==> src/rtl/lsu_pkg.sv <==
// Shared types and constants for the MEM-stage load/store unit.
package lsu_pkg;

  typedef enum logic [2:0] {
    IDLE,
    WRITE,
    WRESP,
    READ,
    RDATA,
    RESP
  } lsu_state_t;

  localparam logic [2:0] LS_B  = 3'b000;
  localparam logic [2:0] LS_H  = 3'b001;
  localparam logic [2:0] LS_W  = 3'b010;
  localparam logic [2:0] LS_BU = 3'b100;
  localparam logic [2:0] LS_HU = 3'b101;

  localparam logic [1:0] AXI_RESP_OKAY = 2'b00;

  // Size/sign legality plus natural alignment of a single access
  function automatic logic ls_legal(
    input logic       wr,
    input logic [2:0] f3,
    input logic [1:0] off
  );
    logic ok;
    ok = 1'b0;
    unique case (f3)
      LS_B, LS_BU: ok = 1'b1;
      LS_H, LS_HU: ok = ~off[0];
      LS_W:        ok = (off == 2'b00);
      default:     ok = 1'b0;
    endcase
    if (wr && f3[2]) ok = 1'b0;
    return ok;
  endfunction

endpackage

==> src/rtl/lsu_data_align.sv <==
// Byte-lane steering: store replication/strobes and load shift/extend.
module lsu_data_align
  import lsu_pkg::*;
(
  input  logic [1:0]  st_off_i,
  input  logic [2:0]  st_func3_i,
  input  logic [31:0] st_data_i,
  output logic [31:0] st_data_o,
  output logic [3:0]  st_strb_o,
  input  logic [1:0]  ld_off_i,
  input  logic [2:0]  ld_func3_i,
  input  logic [31:0] ld_data_i,
  output logic [31:0] ld_data_o
);

  logic [31:0] ld_shift;

  always_comb begin
    st_data_o = st_data_i;
    st_strb_o = 4'b1111;
    unique case (st_func3_i)
      LS_B, LS_BU: begin
        st_data_o = {4{st_data_i[7:0]}};
        st_strb_o = 4'b0001 << st_off_i;
      end
      LS_H, LS_HU: begin
        st_data_o = {2{st_data_i[15:0]}};
        st_strb_o = 4'b0011 << {st_off_i[1], 1'b0};
      end
      default: ;
    endcase
  end

  assign ld_shift = ld_data_i >> {ld_off_i, 3'b000};

  always_comb begin
    ld_data_o = ld_shift;
    unique case (ld_func3_i)
      LS_B:    ld_data_o = {{24{ld_shift[7]}}, ld_shift[7:0]};
      LS_H:    ld_data_o = {{16{ld_shift[15]}}, ld_shift[15:0]};
      LS_BU:   ld_data_o = {24'h0, ld_shift[7:0]};
      LS_HU:   ld_data_o = {16'h0, ld_shift[15:0]};
      default: ld_data_o = ld_shift;
    endcase
  end

endmodule

==> src/rtl/lsu_axil_master.sv <==
// MEM-stage load/store unit: one RV32I load or store per request,
// issued as a single AXI4-Lite master transaction.
module lsu_axil_master
  import lsu_pkg::*;
#(
  parameter int ADDR_W = 32,
  parameter int DATA_W = 32
) (
  input  logic              clk_i,
  input  logic              rst_i,
  input  logic              req_rd_en_i,
  input  logic              req_wr_en_i,
  input  logic [ADDR_W-1:0] req_addr_i,
  input  logic [31:0]       req_wdata_i,
  input  logic [2:0]        req_func3_i,
  output logic              lsu_busy_o,
  output logic              rsp_valid_o,
  output logic [31:0]       rsp_rdata_o,
  output logic              rsp_err_o,
  output logic              m_awvalid_o,
  input  logic              m_awready_i,
  output logic [ADDR_W-1:0] m_awaddr_o,
  output logic [2:0]        m_awprot_o,
  output logic              m_wvalid_o,
  input  logic              m_wready_i,
  output logic [31:0]       m_wdata_o,
  output logic [3:0]        m_wstrb_o,
  input  logic              m_bvalid_i,
  output logic              m_bready_o,
  input  logic [1:0]        m_bresp_i,
  output logic              m_arvalid_o,
  input  logic              m_arready_i,
  output logic [ADDR_W-1:0] m_araddr_o,
  output logic [2:0]        m_arprot_o,
  input  logic              m_rvalid_i,
  output logic              m_rready_o,
  input  logic [31:0]       m_rdata_i,
  input  logic [1:0]        m_rresp_i
);

  if (DATA_W != 32) begin : g_bad_dw
    $error("lsu_axil_master: DATA_W must be 32");
  end

  lsu_state_t        state_q, state_d;
  logic [ADDR_W-1:0] addr_q, addr_d;
  logic [2:0]        func3_q, func3_d;
  logic [31:0]       wdata_q, wdata_d;
  logic [3:0]        wstrb_q, wstrb_d;
  logic              aw_done_q, aw_done_d;
  logic              w_done_q, w_done_d;
  logic [31:0]       rdata_q, rdata_d;
  logic              err_q, err_d;

  logic              req;
  logic              legal;
  logic [31:0]       st_data;
  logic [3:0]        st_strb;
  logic [31:0]       ld_data;

  lsu_data_align u_align (
    .st_off_i   (req_addr_i[1:0]),
    .st_func3_i (req_func3_i),
    .st_data_i  (req_wdata_i),
    .st_data_o  (st_data),
    .st_strb_o  (st_strb),
    .ld_off_i   (addr_q[1:0]),
    .ld_func3_i (func3_q),
    .ld_data_i  (m_rdata_i),
    .ld_data_o  (ld_data)
  );

  assign req   = req_rd_en_i | req_wr_en_i;
  assign legal = !(req_rd_en_i && req_wr_en_i) &&
                 ls_legal(req_wr_en_i, req_func3_i, req_addr_i[1:0]);

  assign m_awvalid_o = (state_q == WRITE) && !aw_done_q;
  assign m_wvalid_o  = (state_q == WRITE) && !w_done_q;
  assign m_bready_o  = (state_q == WRESP);
  assign m_arvalid_o = (state_q == READ);
  assign m_rready_o  = (state_q == RDATA);
  assign m_awaddr_o  = {addr_q[ADDR_W-1:2], 2'b00};
  assign m_araddr_o  = {addr_q[ADDR_W-1:2], 2'b00};
  assign m_awprot_o  = 3'b000;
  assign m_arprot_o  = 3'b000;
  assign m_wdata_o   = wdata_q;
  assign m_wstrb_o   = wstrb_q;

  assign rsp_valid_o = (state_q == RESP);
  assign rsp_rdata_o = rsp_valid_o ? rdata_q : 32'h0;
  assign rsp_err_o   = rsp_valid_o & err_q;

  // Combinational so the stage stalls in the very cycle of the request
  assign lsu_busy_o = ((state_q == IDLE) && req) ||
                      ((state_q != IDLE) && (state_q != RESP));

  always_comb begin
    state_d   = state_q;
    addr_d    = addr_q;
    func3_d   = func3_q;
    wdata_d   = wdata_q;
    wstrb_d   = wstrb_q;
    aw_done_d = aw_done_q;
    w_done_d  = w_done_q;
    rdata_d   = rdata_q;
    err_d     = err_q;
    unique case (state_q)
      IDLE: begin
        if (req) begin
          addr_d    = req_addr_i;
          func3_d   = req_func3_i;
          wdata_d   = st_data;
          wstrb_d   = st_strb;
          aw_done_d = 1'b0;
          w_done_d  = 1'b0;
          rdata_d   = 32'h0;
          err_d     = !legal;
          if (!legal)          state_d = RESP;
          else if (req_wr_en_i) state_d = WRITE;
          else                 state_d = READ;
        end
      end
      WRITE: begin
        aw_done_d = aw_done_q | (m_awvalid_o & m_awready_i);
        w_done_d  = w_done_q | (m_wvalid_o & m_wready_i);
        if (aw_done_d && w_done_d) state_d = WRESP;
      end
      WRESP: begin
        if (m_bvalid_i) begin
          err_d   = (m_bresp_i != AXI_RESP_OKAY);
          state_d = RESP;
        end
      end
      READ: begin
        if (m_arready_i) state_d = RDATA;
      end
      RDATA: begin
        if (m_rvalid_i) begin
          err_d   = (m_rresp_i != AXI_RESP_OKAY);
          rdata_d = err_d ? 32'h0 : ld_data;
          state_d = RESP;
        end
      end
      RESP:    state_d = IDLE;
      default: state_d = IDLE;
    endcase
  end

  always_ff @(posedge clk_i or posedge rst_i) begin
    if (rst_i) begin
      state_q   <= IDLE;
      addr_q    <= '0;
      func3_q   <= 3'b000;
      wdata_q   <= 32'h0;
      wstrb_q   <= 4'h0;
      aw_done_q <= 1'b0;
      w_done_q  <= 1'b0;
      rdata_q   <= 32'h0;
      err_q     <= 1'b0;
    end else begin
      state_q   <= state_d;
      addr_q    <= addr_d;
      func3_q   <= func3_d;
      wdata_q   <= wdata_d;
      wstrb_q   <= wstrb_d;
      aw_done_q <= aw_done_d;
      w_done_q  <= w_done_d;
      rdata_q   <= rdata_d;
      err_q     <= err_d;
    end
  end

endmodule

==> config.mk <==
export PLATFORM = asap7
export DESIGN_NAME = lsu_axil_master
export DESIGN_NICKNAME = d
export VERILOG_FILES = /design/src/rtl/lsu_pkg.sv /design/src/rtl/lsu_data_align.sv /design/src/rtl/lsu_axil_master.sv
export SDC_FILE = /design/constraint.sdc
export NUM_CORES = 1
export LEC_CHECK = 0
export BUFFER_PORTS_ARGS = -buffer_cell BUFx4_ASAP7_75t_R
export CORE_MARGIN = 1.5
export CORE_UTILIZATION = 25
export CORNER = TC
export DETAILED_ROUTE_END_ITERATION = 8
export GPL_ROUTABILITY_DRIVEN = 0
export SLEW_MARGIN = 20
export SYNTH_ARGS = -nofsm -noshare
export SYNTH_HDL_FRONTEND = slang
export SYNTH_SLANG_ARGS = --single-unit
==> constraint.sdc <==
# times in ps, capacitances in fF
create_clock -name clk_i -period 330 [get_ports clk_i]
set_input_delay 66 -clock clk_i [delete_from_list [all_inputs] [get_ports clk_i]]
set_output_delay 66 -clock clk_i [all_outputs]
set_load 1 [all_outputs]
==> results of run 1 <==
==> per-layer routing <==
metal / part of all wire, % / track usage [%] / vias to the layer above
M5: 5.5 / 2.38 / 0
M4: 14 / 4.31 / 128
M3: 45 / 12.5 / 518
M7: 0 / 0 / -
M1: - / - / 2885
M6: 0 / 0 / 0
M2: 36 / 14.5 / 4199
==> where the power goes <==
part	switching [W]	total [W]	internal [W]	leakage, nW
Combinational	0.000621	0.00139	0.000770	81.9
Clock	0.000144	0.000216	0.0000724	2.05
Sequential	0.0000782	0.000668	0.000590	19.0
==> final timing paths <==
| path | startpoint | to | slack [ps] | cells after the start |
|---|---|---|---|---|
| max in group asynchronous | rst_i | addr_q[2] | 211 | 3 |
| worst max-delay path | state_q[0] | rsp_rdata_o[7] | -11 | 5 |
| worst min register to register | m_wdata_o[11] | m_wdata_o[11] | 57 | 1 |
| worst min-delay path | rst_i | addr_q[31] | 14 | 2 |
| min in group clk_i | req_wdata_i[3] | m_wdata_o[3] | 19 | 2 |
| worst max register to register | state_q[0] | m_wstrb_o[2] | 7 | 8 |
==> placed cells by master, fill, tap and decap left out, drive strengths merged <==
| cell type | synthesis | layout |
|---|---|---|
| OA21 | 62 | 62 |
| TIELO | 1 | 10 |
| AO22 | 18 | 18 |
| AND5 | 2 | 2 |
| DFFASRHQN | 109 | 109 |
| OA31 | 1 | 1 |
| OR3 | 7 | 7 |
| AO211 | 1 | 1 |
| TIEHI | 1 | 109 |
| AO32 | 7 | 7 |
| INV | 138 | 144 |
| BUF | 121 | 301 |
| OA211 | 35 | 35 |
| OR2 | 10 | 10 |
| AND2 | 22 | 22 |
| AOI21 | 29 | 29 |
| AO221 | 18 | 18 |
| NOR2 | 6 | 6 |
| NAND2 | 49 | 49 |
| OAI21 | 1 | 1 |
| XNOR2 | 1 | 1 |
| AO31 | 1 | 1 |
| AND3 | 42 | 42 |
| AO21 | 69 | 69 |
| OR4 | 2 | 2 |
==> sequential cells by signal (all words and copies together) (netlist names) <==
| signal | cells |
|---|---|
| err_q | 1 |
| aw_done_q | 1 |
| addr_q | 32 |
| rdata_q | 32 |
| m_wstrb_o | 4 |
| state_q | 3 |
| func3_q | 3 |
| m_wdata_o | 32 |
| w_done_q | 1 |
==> layout make-up <==
class,count,area share [%]
Sequential cell,109,32.2
Inverter,138,4.79
Clock inverter,6,0.431
Tap cell,144,3.27
Multi-Input combinational cell,383,31.0
Timing Repair Buffer,291,23.4
Clock buffer,10,0.874
Tie cell,119,4.05
==> through the flow <==
step                area (sq um)  hold WS (ps)  total power (W)
floorplan                    101          56.0          0.00164
global placement             124          58.1          0.00199
detailed placement           124          57.8          0.00200
CTS                          128          13.5          0.00227
global route                 128          9.32          0.00237
finish                       128          14.4          0.00227
==> logic make-up after synthesis <==
group,Yosys count,synth area share (%)
xor+xnor,1,0.167
simple gates,140,13.2
compound gates,242,27.8
buf+inv,259,15.8
other cells,2,0.0911
flops,109,43.0
==> worst max-delay path: cells and delay by family (launching register included) <==
family | cells | cell delay, ps
buf+inv | 3 | 84
flops | 1 | 67
simple gates | 2 | 48
==> repair_timing <==
action                                  4_1_cts  5_1_grt
setup buffers                                13        6
endpoints found under the setup margin       40       52
cloned                                        3        0
pin swaps                                     3        2
gates resized for setup                      22       11
==> impl_results.md, run 1 <==
- Status: finished with violations
- Failing checks: setup timing
- Biggest area consumer among synthesized cells: DFFASRHQNx1
- Routed Antenna Nets: 0
- Max rail drop VDD: 3.82 mV
- Num CTS Buffers: 9
- Final Slew Violations: 0
- Drt drc: 0
- M2 wire length: 1060 microns
- Routed vias: 7730
- Die Span Y: 22.6 microns
- Count leader, synth: INVx1
- Multi-input logic area: 39.9 sq um
- Syn avg cell area: 0.128 sq um
- Min-delay worst type: input port to async pin
- Fin worst setup slack: -10.8 ps
- Final core utilization: 33.8%
- Fraction of registers with async set/reset: 100%
- Clock buffer depth: 2
- Htree depth: 3
- M4 Wirelength: 396 microns
- Fillers: 1811
- Largest net degree at the start of global routing: 44
- GRT Residual Overflow: 0
- Max Cap Viol: 0
- First-pass GRT wire length: 4290 microns
- DIE WIDTH: 22.6 microns
- Cell Count, Final, Fillers Out: 1200
- M3 Routed Length: 1300 microns
- Post-synthesis cell area: 96.0 sq um
- Root buffer cell: BUFx4
- Antenna cells: 0
- Via density: 6.44
- Clk sinks: 109
- Crit path max fanout: 9
- Critical Path RT: 264 ps
- Drt total wl: 2920 microns
- Cells after DPL: 1163
- Worst slew margin: 58.4%
- Top FF cell, synth: DFFASRHQNx1
- Seq/Total Area, Yosys: 43.0%
- Cts hold-fix bufs: 0
- Seq. cell area: 41.3 sq um
- Crit path largest cell delay: 67 ps
- Synth cell count leaders: 136 x INVx1, 112 x BUFx2, 109 x DFFASRHQNx1
- Synth Instances: 753
- Setup WS pre-CTS: 22.0 ps
- CTS tree: done
- Crit Path Category: register to output port
- Crit path launch type: register
- Ys Warns: 1
- Post-DP HPWL: 2240 microns
- Avg WL per Cell: 2.43 microns
- CP Cell Sequence: BUFx3 > NOR2x2 > BUFx10 > AND3x1 > BUFx4
- Crit-path slowest cell: DFFASRHQNx1
- Vias in the first global route: 7103
- Core area: 380 sq um
- Area delta synth->final: 33.8%
- Initial Util: 25.3%
- PD cells: 17700 nW/um^2
- # setup viols final: 32
- Area share of the largest cell type after synthesis: 43.0%
- RSZ-0062 raised after global routing: true
- Fmax: 2930 MHz
- DRT Pass-1 Iters: 4
- Yosys cell types: 34
- Share of cells above drive strength 1: 44.6%
- Fin. Hold Viols: 0
- # rows: 72
- Clock Skew: 6.85 ps
- Crit path arrival time: 275 ps
- Period utilization: 103%
- Minimum clock period: 341 ps
- Iteration-0 DRC Markers: 214
- Top post-synthesis cells by area: DFFASRHQNx1 43%, BUFx2 8.5%, OA21x2 6.6%
- I/O Buffers: 247
- # IOs: 258
- Total die area: 511 sq um
- CTS clock-pin slew for the worst setup and hold paths: 34 ps
- Worst skew pair latency: 72 ps
- Overall global routing resource usage: 6.82%
- Final #Nets: 1163
- Pleak: 103 nW
- Setup TNS: -190 ps
- Worst-margin pin slew: 133 ps
- Setup crit end kind: output port
- Yosys reg bits: 109
Note: power is estimated with default switching activity, not from simulation.
==> run 2, diff against run 1 <==
REMOVE_ABC_BUFFERS = 1   (was default)
==> impl_results.md, run 2 (synthesis gave the netlist of run 1 again) <==
- Post-DP HPWL: 2160 microns
- Clock Skew: 6.49 ps
- Crit path arrival time: 272 ps
- Crit path launch type: register
- I/O Buffers: 247
- R2r endpoint: m_wdata_o[7]
- Largest net degree at the start of global routing: 50
- FF-to-FF path depth: 5
- Worst-margin pin slew: 173 ps
- Total die area: 511 sq um
- DRT Pass-1 Iters: 4
- Core area: 380 sq um
- CTS clock-pin slew for the worst setup and hold paths: 37 ps
- Routed Antenna Nets: 0
- GRT Residual Overflow: 0
- CP Cell Sequence: NOR2x2 > BUFx6f > AND3x1 > BUFx4
- Min-delay worst type: input port to async pin
- PD cells: 17600 nW/um^2
- Overall global routing resource usage: 6.56%
- Final #Nets: 1158
- Finished Cell Area: 129 sq um
- Hold_ws: 7.09 ps
- Vias in the first global route: 6964
- Crit path max fanout: 17
- Routed vias: 7831
- Root buffer cell: BUFx4
- # setup viols final: 29
- Share of cells above drive strength 1: 44.2%
- Antenna cells: 0
- Crit path largest cell delay: 83 ps
- Crit Path Category: register to output port
- Area after DPL: 124 sq um
- # IOs: 258
- Area delta synth->final: 34.5%
- Worst slew margin: 46.1%
- Failing checks: setup timing
- RSZ-0062 raised after global routing: true
- Drt drc: 0
- Fin worst setup slack: -7.97 ps
- First-pass GRT wire length: 4170 microns
- Clk sinks: 109
- Via density: 6.55
- Status: finished with violations
- Clock buffer depth: 2
- Fin. Hold Viols: 0
- Worst skew pair latency: 72 ps
- # rows: 72
- Period utilization: 102%
- Initial Util: 25.3%
- Fmax: 2960 MHz
- Num CTS Buffers: 9
- Pleak: 103 nW
- Avg WL per Cell: 2.37 microns
- CTS tree: done
- Crit-path slowest cell: DFFASRHQNx1
- Commonest cells after routing, fill and taps aside: 245 x BUFx4, 133 x INVx1, 109 x DFFASRHQNx1, 109 x TIEHIx1, 68 x AO21x1
- Cts hold-fix bufs: 0
- Final core utilization: 34.0%
- Cell Count, Final, Fillers Out: 1195
- Minimum clock period: 338 ps
- Max rail drop VDD: 3.90 mV
- Htree depth: 3
- Iteration-0 DRC Markers: 167
- Worst reg2reg setup slack: 17 ps
- Setup crit end kind: output port
- DIE WIDTH: 22.6 microns
- Critical Path RT: 264 ps
- Final Slew Violations: 0
- RR Startpoint: state_q[0]
- Max Cap Viol: 0
- Drt total wl: 2840 microns
- Fillers: 1815
- Die Span Y: 22.6 microns
- Commonest non-fill, non-tap cell in the layout: BUFx4
- Total power: 0.00227 W
- Cells after DPL: 1164
[run 2: metal layers]
layer  global-route usage (%)  wire [microns]  vias to the layer above
M7                          0               0                        -
M6                          0               0                        0
M5                       2.18             139                        0
M4                       4.21             411                      137
M3                       10.8            1150                      551
M2                       15.5            1140                     4268
M1                          -               -                     2875
[run 2: worst max path at each step]
stage,slack [ps],endpoint,start
after floorplan,-340,func3_q[2],state_q[1]
final,-8,rsp_rdata_o[21],state_q[2]
after detailed placement,35,rdata_q[18],state_q[0]
after global routing,-20,rsp_rdata_o[13],state_q[0]
after global placement,40,rdata_q[18],state_q[0]
after CTS,-9,rsp_rdata_o[29],state_q[2]
[run 2: cell type report]
class                   instances  area, sq um  share of cell area [%]
flip-flops and latches        109         41.3                    32.0
multi-input cells             383         40.1                    31.0
inverters                     138         6.15                    4.76
well taps                     144         4.20                    3.25
repair buffers                286         29.7                    23.0
clock inverters                 7         1.63                    1.26
tie cells                     119         5.21                    4.03
clock buffers                   9        0.919                   0.711
[run 2: power breakdown]
part | internal, W | leakage [nW] | switching [W]
Sequential | 0.000590 | 19.0 | 0.0000850
Clock | 0.0000653 | 2.07 | 0.000156
Combinational | 0.000763 | 81.9 | 0.000608
Total | 0.00142 | 103 | 0.000849
[run 2: what timing repair did]
item | in CTS | in global routing
gates cloned | 1 | 1
setup buffers | 8 | 5
gates resized for setup | 8 | 24
endpoints found under the setup margin | 39 | 38
pin swaps | 1 | 6
[run 2: metrics by stage]
stage | setup slack, ps | setup TNS (ps)
after floorplan | -340 | -31482
after global placement | 40.4 | 0
after detailed placement | 35.2 | 0
after CTS | -9.31 | -223
after global routing | -20.1 | -586
final | -7.97 | -170
[run 2: critical path: cells and delay by family (launching register included)]
| family | cells | cell delay, ps |
|---|---|---|
| buffers and inverters | 2 | 57 |
| AND/OR/NAND/NOR | 2 | 56 |
| flip-flops | 1 | 83 |
==> run 3, diff against run 2 <==
CTS_BUF_LIST = BUFx16f_ASAP7_75t_R   (was default)
==> impl_results.md, run 3 (synthesis gave the netlist of run 1 again) <==
- Status: complete, no violations
- CTS tree: done
- Max Cap Viol: 0
- Post-DP HPWL: 2160 microns
- Routed vias: 7737
- PD cells: 18400 nW/um^2
- Worst slew margin: 47.7%
- Antenna cells: 0
- # setup viols final: 0
- Cts hold-fix bufs: 0
- Crit path arrival time: 259 ps
- First-pass GRT wire length: 4140 microns
- Area delta synth->final: 34.2%
- Share of cells above drive strength 1: 42.9%
- Commonest non-fill, non-tap cell in the layout: BUFx4
- Avg WL per Cell: 2.37 microns
- Crit path largest cell delay: 66 ps
- Core area: 380 sq um
- # rows: 72
- Fmax: 3080 MHz
- Worst reg2reg setup slack: 24 ps
- Hold_ws: 33.3 ps
- Clock Skew: 4.25 ps
- Fillers: 1807
- Pleak: 103 nW
- Root buffer cell: BUFx16f
- Vias in the first global route: 6928
- Num CTS Buffers: 9
- Initial Util: 25.3%
- Setup WS pre-CTS: 35.2 ps
- Total die area: 511 sq um
- Worst skew pair latency: 51 ps
- R2r endpoint: m_wdata_o[7]
- RR Startpoint: state_q[0]
- Crit-path leading delay family: buffers and inverters
- # IOs: 258
- Die Span Y: 22.6 microns
- Max rail drop VDD: 5.02 mV
- CTS clock-pin slew for the worst setup and hold paths: 15 ps
- Clk sinks: 109
- Period utilization: 98.4%
- Fin worst setup slack: 5.26 ps
- Htree depth: 3
- Setup TNS: 0 ps
- Largest net degree at the start of global routing: 50
- Iteration-0 DRC Markers: 213
- Final #Nets: 1146
- Min-delay worst type: input port to async pin
- DRT Pass-1 Iters: 4
- Cells after DPL: 1164
- Crit path launch type: register
- Minimum clock period: 325 ps
- Crit-path slowest cell: DFFASRHQNx1
- Clock buffer depth: 2
- Routed Antenna Nets: 0
- Fin. Hold Viols: 0
- Final Slew Violations: 0
- Total power: 0.00237 W
- GRT Residual Overflow: 0
- FF-to-FF path depth: 5
- Setup crit end kind: output port
- Drt total wl: 2810 microns
- CP Cell Sequence: BUFx6f > BUFx6f > AND3x1 > BUFx4
- Overall global routing resource usage: 6.53%
- Critical Path RT: 264 ps
- Commonest cells after routing, fill and taps aside: 247 x BUFx4, 135 x INVx1, 109 x DFFASRHQNx1, 109 x TIEHIx1, 68 x AO21x1
- DIE WIDTH: 22.6 microns
- Crit path max fanout: 31
- Cell Count, Final, Fillers Out: 1183
- I/O Buffers: 247
- Cell mode on critical path: BUFx6f
- Worst-margin pin slew: 167 ps
- Drt drc: 0
- Crit Path Category: register to output port
- Via density: 6.54
- Worst path bufs/invs: 3
run 3: changes by cell type in the layout (fill, tap and decap cells not counted), sizes merged:
cell	before	now
BUF	295	283
run 3: final cells by class:
class	count	area (sq um)	area share [%]
clock buffer	9	2.89	2.24
clock inverter	7	1.63	1.27
inverter	138	6.11	4.74
multi-input combinational	383	39.5	30.6
sequential	109	41.3	32.1
tap	144	4.20	3.26
tie	119	5.21	4.04
timing repair buffer	274	28.0	21.8
run 3: stage by stage:
| step | utilization [%] | instance area [sq um] |
|---|---|---|
| 2_1_floorplan | - | 92.1 |
| 3_3_place_gp | 32.7 | 124 |
| 3_5_place_dp | 32.7 | 124 |
| 4_1_cts | 33.9 | 129 |
| 5_1_grt | 33.9 | 129 |
| 6_report | 33.9 | 129 |
run 3: power by group:
part / internal (W) / switching (W)
Combinational: 0.000718 / 0.000587
Clock: 0.000203 / 0.000178
Sequential: 0.000595 / 0.0000847
run 3: worst reg2reg max path: stages, from the launching register on:
cell and delay, ps:
DFFASRHQNx1 76, BUFx3 33, AND3x1 27, NAND2x1 24, BUFx6f 30, OA21x2 96
run 3: what timing repair did:
action                     4_1_cts  5_1_grt
resized for setup                0        1
setup endpoints to repair       33       12
cloned                           0        0
setup buffers                    2        1
run 3: layer usage:
| metal | wire length, microns | GRT usage [%] | vias to the layer above |
|---|---|---|---|
| M2 | 1110 | 15.4 | 4186 |
| M1 | - | - | 2851 |
| M5 | 149 | 2.34 | 0 |
| M4 | 415 | 4.14 | 140 |
| M3 | 1130 | 10.7 | 560 |
| M6 | 0 | 0 | 0 |
| M7 | 0 | 0 | - |
run 3: how the worst max path moves through the flow:
stage | start | to | slack (ps) | depth (start not counted)
2_1_floorplan | state_q[1] | func3_q[2] | -340 | 4
3_3_place_gp | state_q[0] | rdata_q[18] | 40 | 5
3_5_place_dp | state_q[0] | rdata_q[18] | 35 | 5
4_1_cts | state_q[2] | m_awvalid_o | 3 | 4
5_1_grt | state_q[1] | rsp_rdata_o[29] | -0.2 | 4
6_report | state_q[1] | rsp_rdata_o[29] | 5 | 4
